**src/rtl/dead_time_monitor.sv**
```systemverilog
// Dead-time and shoot-through monitor for the two legs of a full bridge.
// Optional macro DT_MONITOR_GATE_BLOCK_EN forces o_gate off while o_fault is high.
module dead_time_monitor (
  input  logic       i_clock,
  input  logic       i_reset,
  input  logic [3:0] i_gate,
  input  logic [9:0] i_min_deadtime,
  input  logic       i_clear,
  output logic [9:0] o_deadtime_a,
  output logic [9:0] o_deadtime_b,
  output logic [1:0] o_valid,
  output logic [1:0] o_violation,
  output logic [1:0] o_shoot_through,
  output logic       o_fault,
  output logic [3:0] o_gate
);

  typedef enum logic [1:0] {
    S_IDLE = 2'd0,
    S_ON   = 2'd1,
    S_DEAD = 2'd2
  } state_t;

  localparam logic [9:0] CNT_MAX = 10'h3FF;

  logic [3:0]       g_q;
  state_t [1:0]     state_q, state_d;
  logic [1:0][9:0]  cnt_q, cnt_d;
  logic [1:0]       last_lo_q, last_lo_d;
  logic [1:0][9:0]  dt_q, dt_d;
  logic [1:0]       valid_q, valid_d;
  logic [1:0]       viol_q, viol_d;
  logic [1:0]       shoot_q, shoot_d;

  logic [1:0]       leg_hi, leg_lo;
  logic [1:0]       on_now, other_now;
  logic [1:0]       meas, shoot_ev, viol_ev;
  logic [1:0][9:0]  meas_val;

  // last_lo selects which switch of the leg counts as "on" vs "complementary".
  assign leg_hi    = {g_q[2], g_q[0]};
  assign leg_lo    = {g_q[3], g_q[1]};
  assign on_now    = (leg_hi & ~last_lo_q) | (leg_lo & last_lo_q);
  assign other_now = (leg_lo & ~last_lo_q) | (leg_hi & last_lo_q);

  always_comb begin
    state_d   = state_q;
    cnt_d     = cnt_q;
    last_lo_d = last_lo_q;
    dt_d      = dt_q;
    valid_d   = '0;
    meas      = '0;
    meas_val  = '0;
    shoot_ev  = '0;
    viol_ev   = '0;
    viol_d    = viol_q;
    shoot_d   = shoot_q;

    for (int l = 0; l < 2; l++) begin
      case (state_q[l])
        S_IDLE: begin
          if (leg_hi[l] && leg_lo[l]) begin
            shoot_ev[l] = 1'b1;
          end else if (leg_hi[l] || leg_lo[l]) begin
            last_lo_d[l] = leg_lo[l];
            state_d[l]   = S_ON;
          end
        end
        S_ON: begin
          if (leg_hi[l] && leg_lo[l]) begin
            shoot_ev[l] = 1'b1;
          end else if (!on_now[l] && other_now[l]) begin
            meas[l]      = 1'b1;
            meas_val[l]  = 10'd0;
            last_lo_d[l] = ~last_lo_q[l];
          end else if (!on_now[l]) begin
            state_d[l] = S_DEAD;
            cnt_d[l]   = 10'd1;
          end
        end
        S_DEAD: begin
          if (leg_hi[l] && leg_lo[l]) begin
            shoot_ev[l] = 1'b1;
            state_d[l]  = S_IDLE;
          end else if (other_now[l]) begin
            meas[l]      = 1'b1;
            meas_val[l]  = cnt_q[l];
            last_lo_d[l] = ~last_lo_q[l];
            state_d[l]   = S_ON;
          end else if (on_now[l]) begin
            state_d[l] = S_ON;
          end else if (cnt_q[l] != CNT_MAX) begin
            cnt_d[l] = cnt_q[l] + 10'd1;
          end
        end
        default: begin
          state_d[l] = S_IDLE;
        end
      endcase
    end

    // A new event in the same cycle as i_clear still sets the sticky flag.
    for (int l = 0; l < 2; l++) begin
      if (meas[l]) begin
        dt_d[l]    = meas_val[l];
        valid_d[l] = 1'b1;
        viol_ev[l] = (meas_val[l] < i_min_deadtime);
      end
      viol_d[l]  = (viol_q[l] & ~i_clear) | viol_ev[l];
      shoot_d[l] = (shoot_q[l] & ~i_clear) | shoot_ev[l];
    end
  end

  always_ff @(posedge i_clock) begin
    if (i_reset) begin
      g_q       <= 4'b0000;
      cnt_q     <= '0;
      last_lo_q <= '0;
      dt_q      <= '0;
      valid_q   <= '0;
      viol_q    <= '0;
      shoot_q   <= '0;
      for (int l = 0; l < 2; l++) begin
        state_q[l] <= S_IDLE;
      end
    end else begin
      g_q       <= i_gate;
      state_q   <= state_d;
      cnt_q     <= cnt_d;
      last_lo_q <= last_lo_d;
      dt_q      <= dt_d;
      valid_q   <= valid_d;
      viol_q    <= viol_d;
      shoot_q   <= shoot_d;
    end
  end

  assign o_deadtime_a    = dt_q[0];
  assign o_deadtime_b    = dt_q[1];
  assign o_valid         = valid_q;
  assign o_violation     = viol_q;
  assign o_shoot_through = shoot_q;
  assign o_fault         = (|viol_q) | (|shoot_q);

`ifdef DT_MONITOR_GATE_BLOCK_EN
  assign o_gate = g_q & {4{~o_fault}};
`else
  assign o_gate = g_q;
`endif

endmodule
```
**config.mk**
```make
export PLATFORM = asap7
export DESIGN_NAME = dead_time_monitor
export DESIGN_NICKNAME = d
export VERILOG_FILES = /design/src/rtl/dead_time_monitor.sv
export SDC_FILE = /design/constraint.sdc
export NUM_CORES = 1
export LEC_CHECK = 0
export BUFFER_PORTS_ARGS = -buffer_cell BUFx2_ASAP7_75t_R
export CAP_MARGIN = 40
export CORE_UTILIZATION = 58
export CORNER = TC
export DETAILED_ROUTE_END_ITERATION = 8
export PLACE_DENSITY = 0.82
export SETUP_SLACK_MARGIN = 2.0
export SYNTH_ARGS = -nofsm -noshare
export SYNTH_HDL_FRONTEND = slang
export SYNTH_SLANG_ARGS = --single-unit
```
**constraint.sdc**
```tcl
# times in ps, capacitances in fF
create_clock -name i_clock -period 385 [get_ports i_clock]
set_clock_uncertainty 5 [all_clocks]
set_input_delay 57.75 -clock i_clock [delete_from_list [all_inputs] [get_ports i_clock]]
set_output_delay 57.75 -clock i_clock [all_outputs]
set_load 10 [all_outputs]
```
**asap7_excerpts/config.mk**
```make
# Some lines of asap7/config.mk
# The design's config.mk overrides what is set with ?=.
export DONT_USE_CELLS          = *x1p*_ASAP7* *xp*_ASAP7*
export DONT_USE_CELLS          += SDF* ICG*
export IO_PLACER_H             ?= M4
export IO_PLACER_V             ?= M5
export PLACE_DENSITY ?= 0.60
export MIN_ROUTING_LAYER       ?= M2
export MIN_CLK_ROUTING_LAYER   ?= M4
export MAX_ROUTING_LAYER       ?= M7
```
**asap7_excerpts/tech.lef**
```lef
# Some lines of asap7/lef/asap7_tech_1x_201209.lef
LAYER M2
  TYPE ROUTING ;
  DIRECTION HORIZONTAL ;
  WIDTH 0.018 ;
  PITCH 0.045 0.036 ;
END M2
LAYER M3
  TYPE ROUTING ;
  DIRECTION VERTICAL ;
  PITCH 0.036 ;
  WIDTH 0.018 ;
END M3
LAYER M4
  TYPE ROUTING ;
  DIRECTION HORIZONTAL ;
  PITCH 0.048 ;
  WIDTH 0.024 ;
END M4
LAYER M5
  TYPE ROUTING ;
  DIRECTION VERTICAL ;
  PITCH 0.048 ;
  WIDTH 0.024 ;
END M5
LAYER M6
  TYPE ROUTING ;
  DIRECTION HORIZONTAL ;
  PITCH 0.064 ;
  WIDTH 0.032 ;
END M6
LAYER M7
  TYPE ROUTING ;
  DIRECTION VERTICAL ;
  PITCH 0.064 ;
  WIDTH 0.032 ;
  TYPE ROUTING ;
  DIRECTION VERTICAL ;
END M7
# Some lines of asap7/lef/asap7sc7p5t_28_R_1x_220121a.lef
SITE asap7sc7p5t
  CLASS CORE ;
  SIZE 0.054 BY 0.270 ;
END asap7sc7p5t
```
**asap7_excerpts/setRC.tcl**
```tcl
# Some lines of asap7/setRC.tcl
# kohm/um and fF/um, for estimates until the routed wires are extracted.
set_layer_rc -layer M2 -resistance 4.62311E-02 -capacitance 1.84542E-01
set_layer_rc -layer M3 -resistance 3.63251E-02 -capacitance 1.53955E-01
set_layer_rc -layer M4 -resistance 2.03083E-02 -capacitance 1.89434E-01
set_layer_rc -layer M5 -resistance 1.93005E-02 -capacitance 1.71593E-01
set_layer_rc -layer M6 -resistance 1.18619E-02 -capacitance 1.76146E-01
set_layer_rc -layer M7 -resistance 1.25311E-02 -capacitance 1.47030E-01
set_wire_rc -signal -resistance 3.23151E-02 -capacitance 1.73323E-01
set_wire_rc -clock -resistance 5.13971E-02 -capacitance 1.44549E-01
```
**asap7_excerpts/cells.lib**
```liberty
/* Parts of the Liberty data used for synthesis and timing (excerpt, values as in the source). It
   holds, for a selection of cell families, the type with the most instances after synthesis (run
   1). Some cells of the worst setup path after layout (run 1) are included. Delay tables are given
   for some arcs of that path, cut to the rows and columns near its slews and loads. Where several
   tables fit an arc's edges, the slowest sets its delay; tables that set no delay on this path are
   left out. Units and nominal conditions, the same in each file, are given once. Other cells,
   attributes and tables are omitted. */
/* asap7/lib/NLDM/asap7sc7p5t_INVBUF_RVT_TT_nldm_220122.lib.gz */
library (asap7sc7p5t_INVBUF_RVT_TT_nldm_211120) {
  delay_model : table_lookup;
  capacitive_load_unit (1,ff);
  leakage_power_unit : "1pW";
  time_unit : "1ps";
  voltage_unit : "1V";
  nom_temperature : 25;
  nom_voltage : 0.7;
  operating_conditions (PVT_0P7V_25C) {
    process : 1;
    temperature : 25;
    voltage : 0.7;
  }
  cell (INVx1_ASAP7_75t_R) {
    area : 0.04374;
    leakage_power () {
      value : 51.1588;
    }
    pin (Y) {
      direction : output;
      function : "!A";
    }
    pin (A) {
      direction : input;
      capacitance : 0.619928;
    }
  }
}
/* asap7/lib/NLDM/asap7sc7p5t_OA_RVT_TT_nldm_211120.lib.gz */
library (asap7sc7p5t_OA_RVT_TT_nldm_211120) {
  lu_table_template (delay_template_7x7_x1) {
    variable_1 : input_net_transition;
    variable_2 : total_output_net_capacitance;
  }
  cell (OA21x2_ASAP7_75t_R) {
    area : 0.10206;
    leakage_power () {
      value : 177.822;
    }
    pin (Y) {
      direction : output;
      function : "(A1 * B) + (A2 * B)";
      timing () {
        related_pin : "B";
        timing_sense : positive_unate;
        timing_type : combinational;
        when : "(A1 * !A2)";
        cell_fall (delay_template_7x7_x1) {
          index_1 ("40, 80, 160");
          index_2 ("1.44, 2.88, 5.76");
          values ( \
            "28.3945, 31.4929, 36.7573", \
            "36.7889, 40.1235, 45.6043", \
            "48.1863, 51.918, 57.7729" \
          );
        }
      }
    }
    pin (A1) {
      direction : input;
      capacitance : 0.554684;
    }
    pin (A2) {
      direction : input;
      capacitance : 0.584891;
    }
    pin (B) {
      direction : input;
      capacitance : 0.572654;
    }
  }
}
/* asap7/lib/NLDM/asap7sc7p5t_SEQ_RVT_TT_nldm_220123.lib */
library (asap7sc7p5t_SEQ_RVT_TT_nldm_220123) {
  lu_table_template (delay_template_7x7) {
    variable_1 : input_net_transition;
    variable_2 : total_output_net_capacitance;
  }
  cell (DFFHQNx1_ASAP7_75t_R) {
    area : 0.2916;
    leakage_power () {
      value : 229.737;
    }
    pin (QN) {
      direction : output;
      function : "IQN";
      timing () {
        related_pin : "CLK";
        timing_sense : non_unate;
        timing_type : rising_edge;
        cell_fall (delay_template_7x7) {
          index_1 ("40, 80");
          index_2 ("2.88, 5.76");
          values ( \
            "69.5821, 82.014", \
            "77.3232, 89.7627" \
          );
        }
      }
    }
    pin (CLK) {
      direction : input;
      capacitance : 0.474736;
    }
    pin (D) {
      direction : input;
      capacitance : 0.558822;
    }
    ff (IQN,IQNN) {
      clocked_on : "CLK";
      next_state : "!D";
    }
  }
}
/* asap7/lib/NLDM/asap7sc7p5t_SIMPLE_RVT_TT_nldm_211120.lib.gz */
library (asap7sc7p5t_SIMPLE_RVT_TT_nldm_211120) {
  lu_table_template (delay_template_7x7_x1) {
    variable_1 : input_net_transition;
    variable_2 : total_output_net_capacitance;
  }
  cell (AND2x2_ASAP7_75t_R) {
    area : 0.08748;
    leakage_power () {
      value : 149.786;
    }
    pin (Y) {
      direction : output;
      function : "(A * B)";
    }
    pin (A) {
      direction : input;
      capacitance : 0.483326;
    }
    pin (B) {
      direction : input;
      capacitance : 0.526322;
    }
  }
  cell (NAND2x1_ASAP7_75t_R) {
    area : 0.08748;
    pin (Y) {
      direction : output;
      function : "(!A) + (!B)";
      timing () {
        related_pin : "B";
        timing_sense : negative_unate;
        timing_type : combinational;
        cell_fall (delay_template_7x7_x1) {
          index_1 ("40, 80");
          index_2 ("5.76, 11.52");
          values ( \
            "32.7547, 49.335", \
            "43.0511, 62.8081" \
          );
        }
      }
    }
    pin (A) {
      direction : input;
      capacitance : 0.990183;
    }
    pin (B) {
      direction : input;
      capacitance : 0.990331;
    }
  }
  cell (NOR2x1_ASAP7_75t_R) {
    area : 0.08748;
    pin (Y) {
      direction : output;
      function : "(!A * !B)";
      timing () {
        related_pin : "B";
        timing_sense : negative_unate;
        timing_type : combinational;
        cell_rise (delay_template_7x7_x1) {
          index_1 ("5, 10");
          index_2 ("0.72, 1.44");
          values ( \
            "8.21993, 11.1629", \
            "9.71345, 12.7294" \
          );
        }
      }
    }
    pin (A) {
      direction : input;
      capacitance : 1.00136;
    }
    pin (B) {
      direction : input;
      capacitance : 1.01718;
    }
  }
}
```
Word level (Yosys, flattened, before mapping)
Index checks and enable logic that the tools add are counted.
W data, S select, Z words.
{"block": "word_totals", "register_bits": 56, "out_inout_bits": 31}
{"block": "op_classes", "n_addsub": 2, "magnitude_cmp": 2, "n_eq_ne": 30, "muxes": 72, "n_bitwise": 19, "n_reduce_logical": 24}
{"cell": "$mux W10", "n": 20}
{"cell": "$ne A2 B2 Y1 const B", "n": 22}
{"cell": "$pmux W10 S2", "n": 2}
{"cell": "$mux W2", "n": 16}
{"cell": "$mux W1", "n": 28}
{"cell": "$add A10 B1 Y10 const B", "n": 2}
{"cell": "$lt A10 B10 Y1", "n": 2}
{"cell": "$ne A10 B10 Y1 const B", "n": 2}
{"cell": "$reduce_and A8 Y1", "n": 2}
{"cell": "$reduce_and A7 Y1", "n": 2}
{"cell": "$pmux W2 S3", "n": 2}
{"cell": "$reduce_and A6 Y1", "n": 2}
{"cell": "$and A2 B2 Y2", "n": 4}
{"cell": "$ne A4 B4 Y1 const B", "n": 2}
{"cell": "$pmux W1 S3", "n": 2}
{"cell": "$reduce_bool A3 Y1", "n": 2}
{"cell": "$reduce_or A3 Y1", "n": 2}
{"cell": "$or A1 B1 Y1", "n": 5}
{"cell": "$and A1 B1 Y1", "n": 4}
{"cell": "$eq A2 B1 Y1 const B", "n": 2}
{"cell": "$eq A2 B2 Y1 const B", "n": 2}
{"cell": "$logic_and A1 B1 Y1", "n": 4}
{"cell": "$logic_not A2 Y1", "n": 2}
{"cell": "$or A2 B2 Y2", "n": 2}
{"cell": "7 further kinds", "n": 14}

Longest topological paths before layout
Gate-level depths: netlist (run 1).
{"block": "logic_depth", "depth_word": 10, "mapped_depth": 9}

Least setup slack after synthesis (run 1)
Ideal clock, no wire load.
{"block": "synth_timing", "path_kind": "register to register", "from": "register g_q[2] (netlist: o_gate[2])", "to": "register viol_q[1] (netlist: o_violation[1])", "t_arrival_ps": 356.7, "required_time_ps": 373.5, "setup_slack_ps": 16.8, "stages_incl_launch_ff": 9, "synth_period_minus_slack_ps": 368.2, "cell_sequence": "DFFHQNx1 > BUFx2 > INVx1 > OR3x1 > AO21x1 > BUFx3 > OR4x1 > AO221x1 > AO32x1"}
{"block": "synth_between", "elab_chain_len": 9, "elab_cells_between_ends": 18, "classes_between": "1 x order compare; 9 x mux; 5 x bitwise; 3 x reduce/logical"}
{"element": "from (decl)", "line": "26", "source": "logic [3:0] g_q;"}
{"element": "from (signal assigned)", "line": "127", "source": "g_q <= i_gate;"}
{"element": "branches (longest 7 deep; another with $lt A10 B10 Y1)"}
{"element": "$mux W1 *", "line": "104", "source": "if (meas[l]) begin"}
{"element": "$or A1 B1 Y1 *", "line": "109", "source": "viol_d[l] = (viol_q[l] & ~i_clear) | viol_ev[l];"}
{"element": "to (signal assigned)", "line": "133", "source": "viol_q <= viol_d;"}
{"element": "to (decl)", "line": "32", "source": "logic [1:0] viol_q, viol_d;"}
Mark *: on every way between the ends.
A chain may end at the register's enable or synchronous reset.

Worst setup path in the final report (run 1)
{"block": "layout_timing", "from": "register cnt_q[13] (netlist bit)", "to": "register cnt_q[18] (netlist bit)"}
{"block": "layout_between", "elab_chain_len": 6, "elab_cells_between_ends": 9, "classes_between": "1 x add/sub; 2 x eq/ne; 5 x mux; 1 x reduce/logical"}
{"element": "from (decl)", "line": "28", "source": "logic [1:0][9:0] cnt_q, cnt_d;"}
{"element": "from (signal assigned)", "line": "129", "source": "cnt_q <= cnt_d;"}
{"element": "$add A10 B1 Y10", "line": "93", "source": "cnt_d[l] = cnt_q[l] + 10'd1;"}
{"element": "$mux W10", "line": "92", "source": "end else if (cnt_q[l] != CNT_MAX) begin"}
{"element": "$mux W10", "line": "90", "source": "end else if (on_now[l]) begin"}
{"element": "$mux W10", "line": "85", "source": "end else if (other_now[l]) begin"}
{"element": "$mux W10", "line": "82", "source": "if (leg_hi[l] && leg_lo[l]) begin"}
{"element": "$pmux W10 S2", "line": "60", "source": "case (state_q[l])"}
Several ways; a longest one is shown, not always the timed one. The select of a mux whose other input is x is not followed.

Cells and area after synthesis (run 1), for the excerpt's cell types
{"lib_cell": "INVx1", "n": 58, "area_um2": 2.537}
{"lib_cell": "DFFHQNx1", "n": 56, "area_um2": 16.330}
{"lib_cell": "OA21x2", "n": 33, "area_um2": 3.368}
{"lib_cell": "AND2x2", "n": 30, "area_um2": 2.624}
{"lib_cell": "NOR2x1", "n": 23, "area_um2": 2.012}
{"lib_cell": "NAND2x1", "n": 17, "area_um2": 1.487}
{"lib_cell": "other types (27)", "n": 180, "area_um2": 18.837}
{"lib_cell": "total", "n": 397, "area_um2": 47.195}

Worst setup path after layout (run 1), arc by arc
Extracted parasitics: loads include the wires, and delays are computed at the effective capacitance, not at the whole load.
{"block": "layout_path_start", "path_kind": "register to register", "launch_clock_arrival_ps": 60.5}
{"lib_cell": "DFFHQNx1", "arc": "CLK->QN", "edge_in_out": "rise->fall", "wire_delay_in_ps": 0.0, "in_slew_ps": 51.7, "load_cap_fF": 4.12, "cell_delay_ps": 77.1}
{"lib_cell": "OR5x1", "arc": "D->Y", "edge_in_out": "fall->fall", "wire_delay_in_ps": 0.1, "in_slew_ps": 44.4, "load_cap_fF": 3.52, "cell_delay_ps": 66.3}
{"lib_cell": "OR5x1", "arc": "D->Y", "edge_in_out": "fall->fall", "wire_delay_in_ps": 0.2, "in_slew_ps": 37.1, "load_cap_fF": 1.95, "cell_delay_ps": 57.9}
{"lib_cell": "NAND2x1", "arc": "B->Y", "edge_in_out": "fall->rise", "wire_delay_in_ps": 0.2, "in_slew_ps": 26.4, "load_cap_fF": 5.67, "cell_delay_ps": 36.0}
{"lib_cell": "NAND2x1", "arc": "B->Y", "edge_in_out": "rise->fall", "wire_delay_in_ps": 0.3, "in_slew_ps": 58.1, "load_cap_fF": 6.03, "cell_delay_ps": 38.1}
{"lib_cell": "OA21x2", "arc": "B->Y", "edge_in_out": "fall->fall", "wire_delay_in_ps": 0.2, "in_slew_ps": 50.3, "load_cap_fF": 0.64, "cell_delay_ps": 28.8}
{"lib_cell": "OA21x2", "arc": "A2->Y", "edge_in_out": "fall->fall", "wire_delay_in_ps": 0.0, "in_slew_ps": 9.2, "load_cap_fF": 1.07, "cell_delay_ps": 24.0}
{"lib_cell": "NOR2x1", "arc": "B->Y", "edge_in_out": "fall->rise", "wire_delay_in_ps": 0.1, "in_slew_ps": 9.9, "load_cap_fF": 0.66, "cell_delay_ps": 9.4}
{"block": "layout_path_end", "t_arrival_ps": 399.2, "required_time_ps": 426.9, "setup_slack_ps": 27.7}

==> results of run 1 <==
## sequential cells by signal, indices dropped and copies added, names as in the netlist
name             flops
o_valid              2
last_lo_q            2
o_gate               4
o_shoot_through      2
o_deadtime_a        10
o_deadtime_b        10
cnt_q               20
o_violation          2
state_q              4
## worst reg2reg max path, stage by stage, from the launching register on
cell and delay (ps):
DFFHQNx1_ASAP7_75t_R 77, OR5x1_ASAP7_75t_R 66, OR5x1_ASAP7_75t_R 58, NAND2x1_ASAP7_75t_R 36, NAND2x1_ASAP7_75t_R 38, OA21x2_ASAP7_75t_R 29, OA21x2_ASAP7_75t_R 24, NOR2x1_ASAP7_75t_R 10
## synth_stat cells (all sizes together), types with 6 or more instances
cell	count	share of area, %
INV	58	5.4
DFFHQN	56	35
OA21	33	7.1
AND2	31	5.9
AO21	28	5.2
OR3	27	5.0
BUF	25	4.0
NOR2	23	4.3
NAND2	17	3.2
OAI22	16	4.9
OR2	16	3.0
AOI21	9	2.2
AND4	8	1.7
AND3	6	1.1
OA22	6	1.9
OR5	6	1.5
## cell families (layout without fill, tap and decap cells)
family	count (synthesis)	in the layout	share of synthesized area, %
simple gates	139	139	26.7
compound gates	112	112	27.2
buf+inv	83	137	9.33
flops	56	56	34.6
fa+ha+maj	4	4	1.11
xor+xnor	3	3	1.02
## cell usage in the layout (no fill, tap or decap), drive strengths merged, types with 8 or more instances in the layout
cell / n
AND2: 31
AND4: 8
AO21: 28
AOI21: 9
BUF: 77
DFFHQN: 56
INV: 60
NAND2: 17
NOR2: 23
OA21: 33
OAI22: 16
OR2: 16
OR3: 27
## cell type report
type,count,area [um^2],area share (%)
multi-input cells,258,26.5,49.5
well taps,66,1.92,3.60
repair buffers,71,5.47,10.2
clock inverters,2,0.219,0.409
inverters,58,2.54,4.74
clock buffers,6,0.569,1.06
flip-flops and latches,56,16.3,30.5
## stage by stage
stage	hold slack, ps	setup slack [ps]	util, %
after global routing	11.1	21.5	67.0
after floorplan	58.8	16.8	-
after CTS	12.7	30.2	67.0
final	13.8	27.7	67.0
after detailed placement	61.3	35.1	65.6
after global placement	61.0	42.8	65.6
## where the power goes
group	switching (mW)	internal, mW	total (mW)	leakage (nW)
Sequential	0.00324	0.174	0.177	12.3
Combinational	0.0283	0.0191	0.0475	38.7
Clock	0.0592	0.0281	0.0873	0.929
## repair_timing
item | CTS | global route
endpoints found under the hold margin | 4 | 0
endpoints found under the setup margin | 0 | 0
hold buffers | 4 | 0
## layer usage
| layer | routed length (um) | vias to the layer above | track usage, % |
|---|---|---|---|
| M7 | 0 | - | 0 |
| M1 | - | 1455 | - |
| M5 | 30 | 0 | 2.46 |
| M2 | 329 | 1923 | 19.9 |
| M4 | 75 | 43 | 2.50 |
| M6 | 0 | 0 | 0 |
| M3 | 496 | 215 | 21.1 |
## path summary, 6_finish.rpt
kind,start,endpoint,slack [ps],depth (start not counted)
worst max-delay path,cnt_q[13],cnt_q[18],28,7
worst min-delay path,i_clear,o_shoot_through[0],14,3
worst max register to register,cnt_q[13],cnt_q[18],28,7
worst min register to register,o_deadtime_a[8],o_deadtime_a[8],59,2
==> run_results.csv, run 1 <==
group,metric,value,unit
synthesis,postSynthCellCount,397,
clock_network,cts-resized-gates,0,
timing,timing_max_transition_violations_final,0,
cells_and_area,synthToLayoutAreaGrowth,13.4,%
detailed_routing,postRouteWirelength,932,um
floorplanning,floorplan.initialDensity,59.1,%
detailed_routing,drc,0,
setup_path,arrival_time_of_data_at_the_critical_path_endpoint,399,ps
setup_path,critical_path_buf_inv_count,0,
cells_and_area,layout_net_count,467,
synthesis,synth.yosys.seq_area_share,34.6,%
placed_design,dp_hpwl,721,um
timing,min_period,357,ps
grt,overflow,0,
detailed_routing,drt_iter0_markers,99,
outcome,status,"finished clean",
synthesis,synth-async-reset-ratio,0,%
cells_and_area,final-instance-count-excl-fill,517,
cells_and_area,post_route_cells_drive_above_1_share,39.5,%
clock_network,cts.sink_count,56,
floorplanning,placeableCoreArea,79.9,um^2
setup_path,required,427,ps
setup_path,worstSetupPathType,"reg -> reg",
detailed_routing,wl_per_cell,1.80,um
clock_network,root_buffer,"BUFx2_ASAP7_75t_R",
synthesis,netlist_area,47.2,um^2
placed_design,io_buffer_count,47,
cells_and_area,fill_cells,445,
clock_network,tritoncts_clock_tree,"built",
setup_path,critical-path-top-delay-family,"simple AND/OR/NAND/NOR gates",
timing,max_slew.worst_pin.slew,118,ps
cells_and_area,antennaDiodeCount,0,
hold_path,hold_removal_path_class,"in -> reg",
timing,timing.setup.tns,0,ps
timing,timing.fmax,2.80,GHz
placed_design,place.detailed.instances,505,
clock_network,clkLatencyLatePin,62,ps
floorplanning,die_y,11.0,um
cells_and_area,post-route-cell-area,53.5,um^2
clock_network,cts_post_setup_buffers_inserted,0,
grt,first_pass_grt_wire_length,1.53,mm
floorplanning,total_number_of_placement_rows,33,
placed_design,gp_routability_congestion,0.560,
timing,final_min_period_over_clock_period,92.8,%
placed_design,dpl_cell_area,52.4,um^2
detailed_routing,detailedRoute.firstPassIterationCount,3,
power,final_total_pwr,312,uW
grt,grt.total_usage,9.53,%
detailed_routing,detail_route.vias_per_cell,7.03,
clock_network,clkSlewWorstSetupHoldPaths,55,ps
setup_path,critical_path_peak_fanout,8,
floorplanning,die_area,121,um^2
setup_path,crit_path_cell_trace,"OR5x1 -> OR5x1 -> NAND2x1 -> NAND2x1 -> OA21x2 -> OA21x2 -> NOR2x1",
synthesis,postSynth.topFlopCell,"DFFHQNx1_ASAP7_75t_R",
grt,largest_net_degree_at_the_start_of_global_routing,26,
job,cap_viol_max_count,0,
setup_path,setup.worst_path.end_class,"register",
grt,grt_pass1_vias,3414,
timing,max-slew-margin-rel,63.0,%
clock_network,numCtsBuffers,5,
synthesis,synth_warnings,1,
power,powerDensity,5830,mW/mm^2
floorplanning,die_width,11.0,um
power,worst_ir_drop_vdd,0.00195,V
floorplanning,num_io_pins,48,
power,p_leak,51.9,nW
timing,setup_viol,0,
detailed_routing,postRouteAntennaNets,0,
synthesis,synth_seq_cells,56,
timing,timing_hold_violations_final,0,
detailed_routing,route.vias.total,3636,
setup_path,worst_path_max_delay_cell,"DFFHQNx1_ASAP7_75t_R",
setup_path,startpoint_type,"register",
setup_path,crit_path_max_incr_delay,77,ps
clock_network,max-clock-path-buffers,2,
synthesis,postSynthNetCount,414,
timing,setup_repair_after_global_routing_missed_its_margin,"no",
synthesis,synth.distinct_cells,33,
clock_network,h-tree-depth,2,
synthesis,synth_area_per_cell,0.119,um^2
Power figures use the tool's default switching activity.
==> run 2: changes to the inputs <==
--- a/config.mk
+++ b/config.mk
@@ -7,9 +7,11 @@
 export LEC_CHECK = 0
 export BUFFER_PORTS_ARGS = -buffer_cell BUFx2_ASAP7_75t_R
 export CAP_MARGIN = 40
+export CORE_ASPECT_RATIO = 1.1
 export CORE_UTILIZATION = 58
 export CORNER = TC
 export DETAILED_ROUTE_END_ITERATION = 8
+export GPL_TIMING_DRIVEN = 0
 export PLACE_DENSITY = 0.82
 export SETUP_SLACK_MARGIN = 2.0
 export SYNTH_ARGS = -nofsm -noshare
==> run 2 against run 1 <==
First-iteration DRC count rose by 1.0%. Register-to-register slack worse by 11 ps. Sequential share of layout area hardly changed. Combinational power up 4%. Sequential power barely moved. Final area rose by 0.16%. Via count rose by 0.28%. Setup slack got worse by 11 ps. Sequential cell count did not move. Clock-buffer cell count stayed put. Fmax decreased by 3.0%. Die area about the same.
==> run_results.csv, run 2 (synthesis gave the netlist of run 1 again) <==
group,metric,value,unit
hold_path,hold_removal_path_class,"in -> reg",
timing,timing.setup.tns,0,ps
clock_network,cts.sink_count,56,
cells_and_area,post_route_cells_drive_above_1_share,40.2,%
clock_network,clkLatencyLatePin,63,ps
detailed_routing,detailedRoute.firstPassIterationCount,4,
floorplanning,num_io_pins,48,
grt,overflow,0,
cells_and_area,post-route-cell-area,53.6,um^2
floorplanning,die_width,10.6,um
placed_design,io_buffer_count,46,
floorplanning,total_number_of_placement_rows,34,
floorplanning,die_y,11.5,um
grt,largest_net_degree_at_the_start_of_global_routing,19,
power,worst_ir_drop_vdd,0.00195,V
power,powerDensity,5710,mW/mm^2
setup_path,setup.worst_path.end_class,"register",
setup_path,timing.reg2reg.worst_path_depth,7,
job,cap_viol_max_count,0,
detailed_routing,routedLengthm2,327,um
detailed_routing,route.vias.total,3646,
cells_and_area,fill_cells,455,
timing,max-slew-margin-rel,76.7,%
setup_path,critical_path_peak_fanout,6,
floorplanning,floorplan.initialDensity,60.3,%
detailed_routing,postRouteWirelength,940,um
setup_path,worst-r2r-setup-slack,17,ps
setup_path,startpoint_type,"register",
hold_path,min_delay_path_depth,3,
detailed_routing,dr_wl_m3,500,um
timing,setup_viol,0,
placed_design,dpl_cell_area,52.5,um^2
timing,timing_hold_violations_final,0,
cells_and_area,largest_register_ffs,20,
floorplanning,die_area,121,um^2
cells_and_area,commonest_cells_after_routing_fill_and_taps_aside,"77 x BUFx2_ASAP7_75t_R, 58 x INVx1_ASAP7_75t_R, 56 x DFFHQNx1_ASAP7_75t_R",
clock_network,clkSlewWorstSetupHoldPaths,53,ps
placed_design,dp_hpwl,724,um
clock_network,h-tree-depth,2,
clock_network,max-clock-path-buffers,2,
timing,min_period,368,ps
power,p_leak,51.1,nW
power,final_total_pwr,306,uW
detailed_routing,wl_per_cell,1.80,um
placed_design,place.detailed.instances,511,
grt,first_pass_grt_wire_length,1.52,mm
timing,max_slew.worst_pin.slew,74.6,ps
timing,final_min_period_over_clock_period,95.6,%
setup_path,arrival_time_of_data_at_the_critical_path_endpoint,415,ps
setup_path,worstSetupPathType,"reg -> reg",
grt,grt.total_usage,9.54,%
detailed_routing,drt_iter0_markers,100,
clock_network,numCtsBuffers,5,
detailed_routing,route.m4.wl,79,um
timing,timing_max_transition_violations_final,0,
cells_and_area,mostFrequentLayoutCell,"BUFx2_ASAP7_75t_R",
cells_and_area,regArea,16.3,um^2
outcome,status,"finished clean",
detailed_routing,drc,0,
setup_path,required,431,ps
floorplanning,placeableCoreArea,78.3,um^2
timing,setup_repair_after_global_routing_missed_its_margin,"no",
cells_and_area,final-instance-count-excl-fill,523,
cells_and_area,antennaDiodeCount,0,
placed_design,gp_routability_congestion,0.562,
cells_and_area,footprint_of_the_multi_input_gates,26.5,um^2
cells_and_area,synthToLayoutAreaGrowth,13.6,%
detailed_routing,postRouteAntennaNets,0,
grt,grt_pass1_vias,3331,
clock_network,root_buffer,"BUFx2_ASAP7_75t_R",
timing,timing.fmax,2.72,GHz
cells_and_area,layout_net_count,471,
cells_and_area,most_flops_register,"cnt_q",
clock_network,tritoncts_clock_tree,"built",
detailed_routing,dr.max_layer_used,"M5",
detailed_routing,detail_route.vias_per_cell,6.97,
==> run 2: cell count changes in the layout (fill, tap and decap cells not counted), sizes merged <==
cell	change
BUF	+4
==> run 2: metrics by stage <==
step	hold WS, ps	util [%]	setup WS, ps
global route	10.1	68.4	4.85
CTS	0.0000971	68.3	11.4
finish	14.5	68.4	16.8
floorplan	58.8	-	16.8
detailed placement	61.9	67.1	19.4
global placement	61.7	67.1	20.2
==> run 2: what timing repair did <==
item,in CTS,in global routing
resized for setup,0,1
hold buffers,3,1
setup endpoints to repair,0,1
endpoints found under the hold margin,3,1
setup buffers,0,0
==> run 2: routing by layer <==
metal | track usage (%) | up-vias
M7 | 0 | -
M6 | 0 | 0
M5 | 2.56 | 0
M4 | 2.52 | 39
M3 | 21.0 | 212
M2 | 19.9 | 1932
M1 | - | 1463
==> run 2: area by class of cell <==
type | count | area share, %
Tap cell | 68 | 3.70
Timing Repair Buffer | 50 | 6.80
Clock buffer | 6 | 0.898
Clock inverter | 2 | 0.435
Inverter | 58 | 4.73
Multi-Input combinational cell | 258 | 49.5
Buffer | 25 | 3.48
Sequential cell | 56 | 30.5
==> run 2: report_power, final <==
| group | internal (mW) | switching [mW] |
|---|---|---|
| registers | 0.174 | 0.00203 |
| clock network | 0.0221 | 0.0586 |
| logic | 0.0195 | 0.0298 |
==> run 2: path summary, 6_finish.rpt <==
path                   start            endpoint
max                 cnt_q[2]            cnt_q[3]
min                  i_clear  o_shoot_through[0]
max reg2reg         cnt_q[2]            cnt_q[3]
min reg2reg  o_deadtime_a[8]     o_deadtime_a[8]
==> run 2: worst max-delay path: stages (launching register included) <==
cell                  delay (ps)
DFFHQNx1_ASAP7_75t_R          83
OR3x1_ASAP7_75t_R             47
OR5x1_ASAP7_75t_R             62
OR4x1_ASAP7_75t_R             56
AO21x1_ASAP7_75t_R            33
NAND2x1_ASAP7_75t_R           24
AO21x1_ASAP7_75t_R            22
AO32x1_ASAP7_75t_R            24
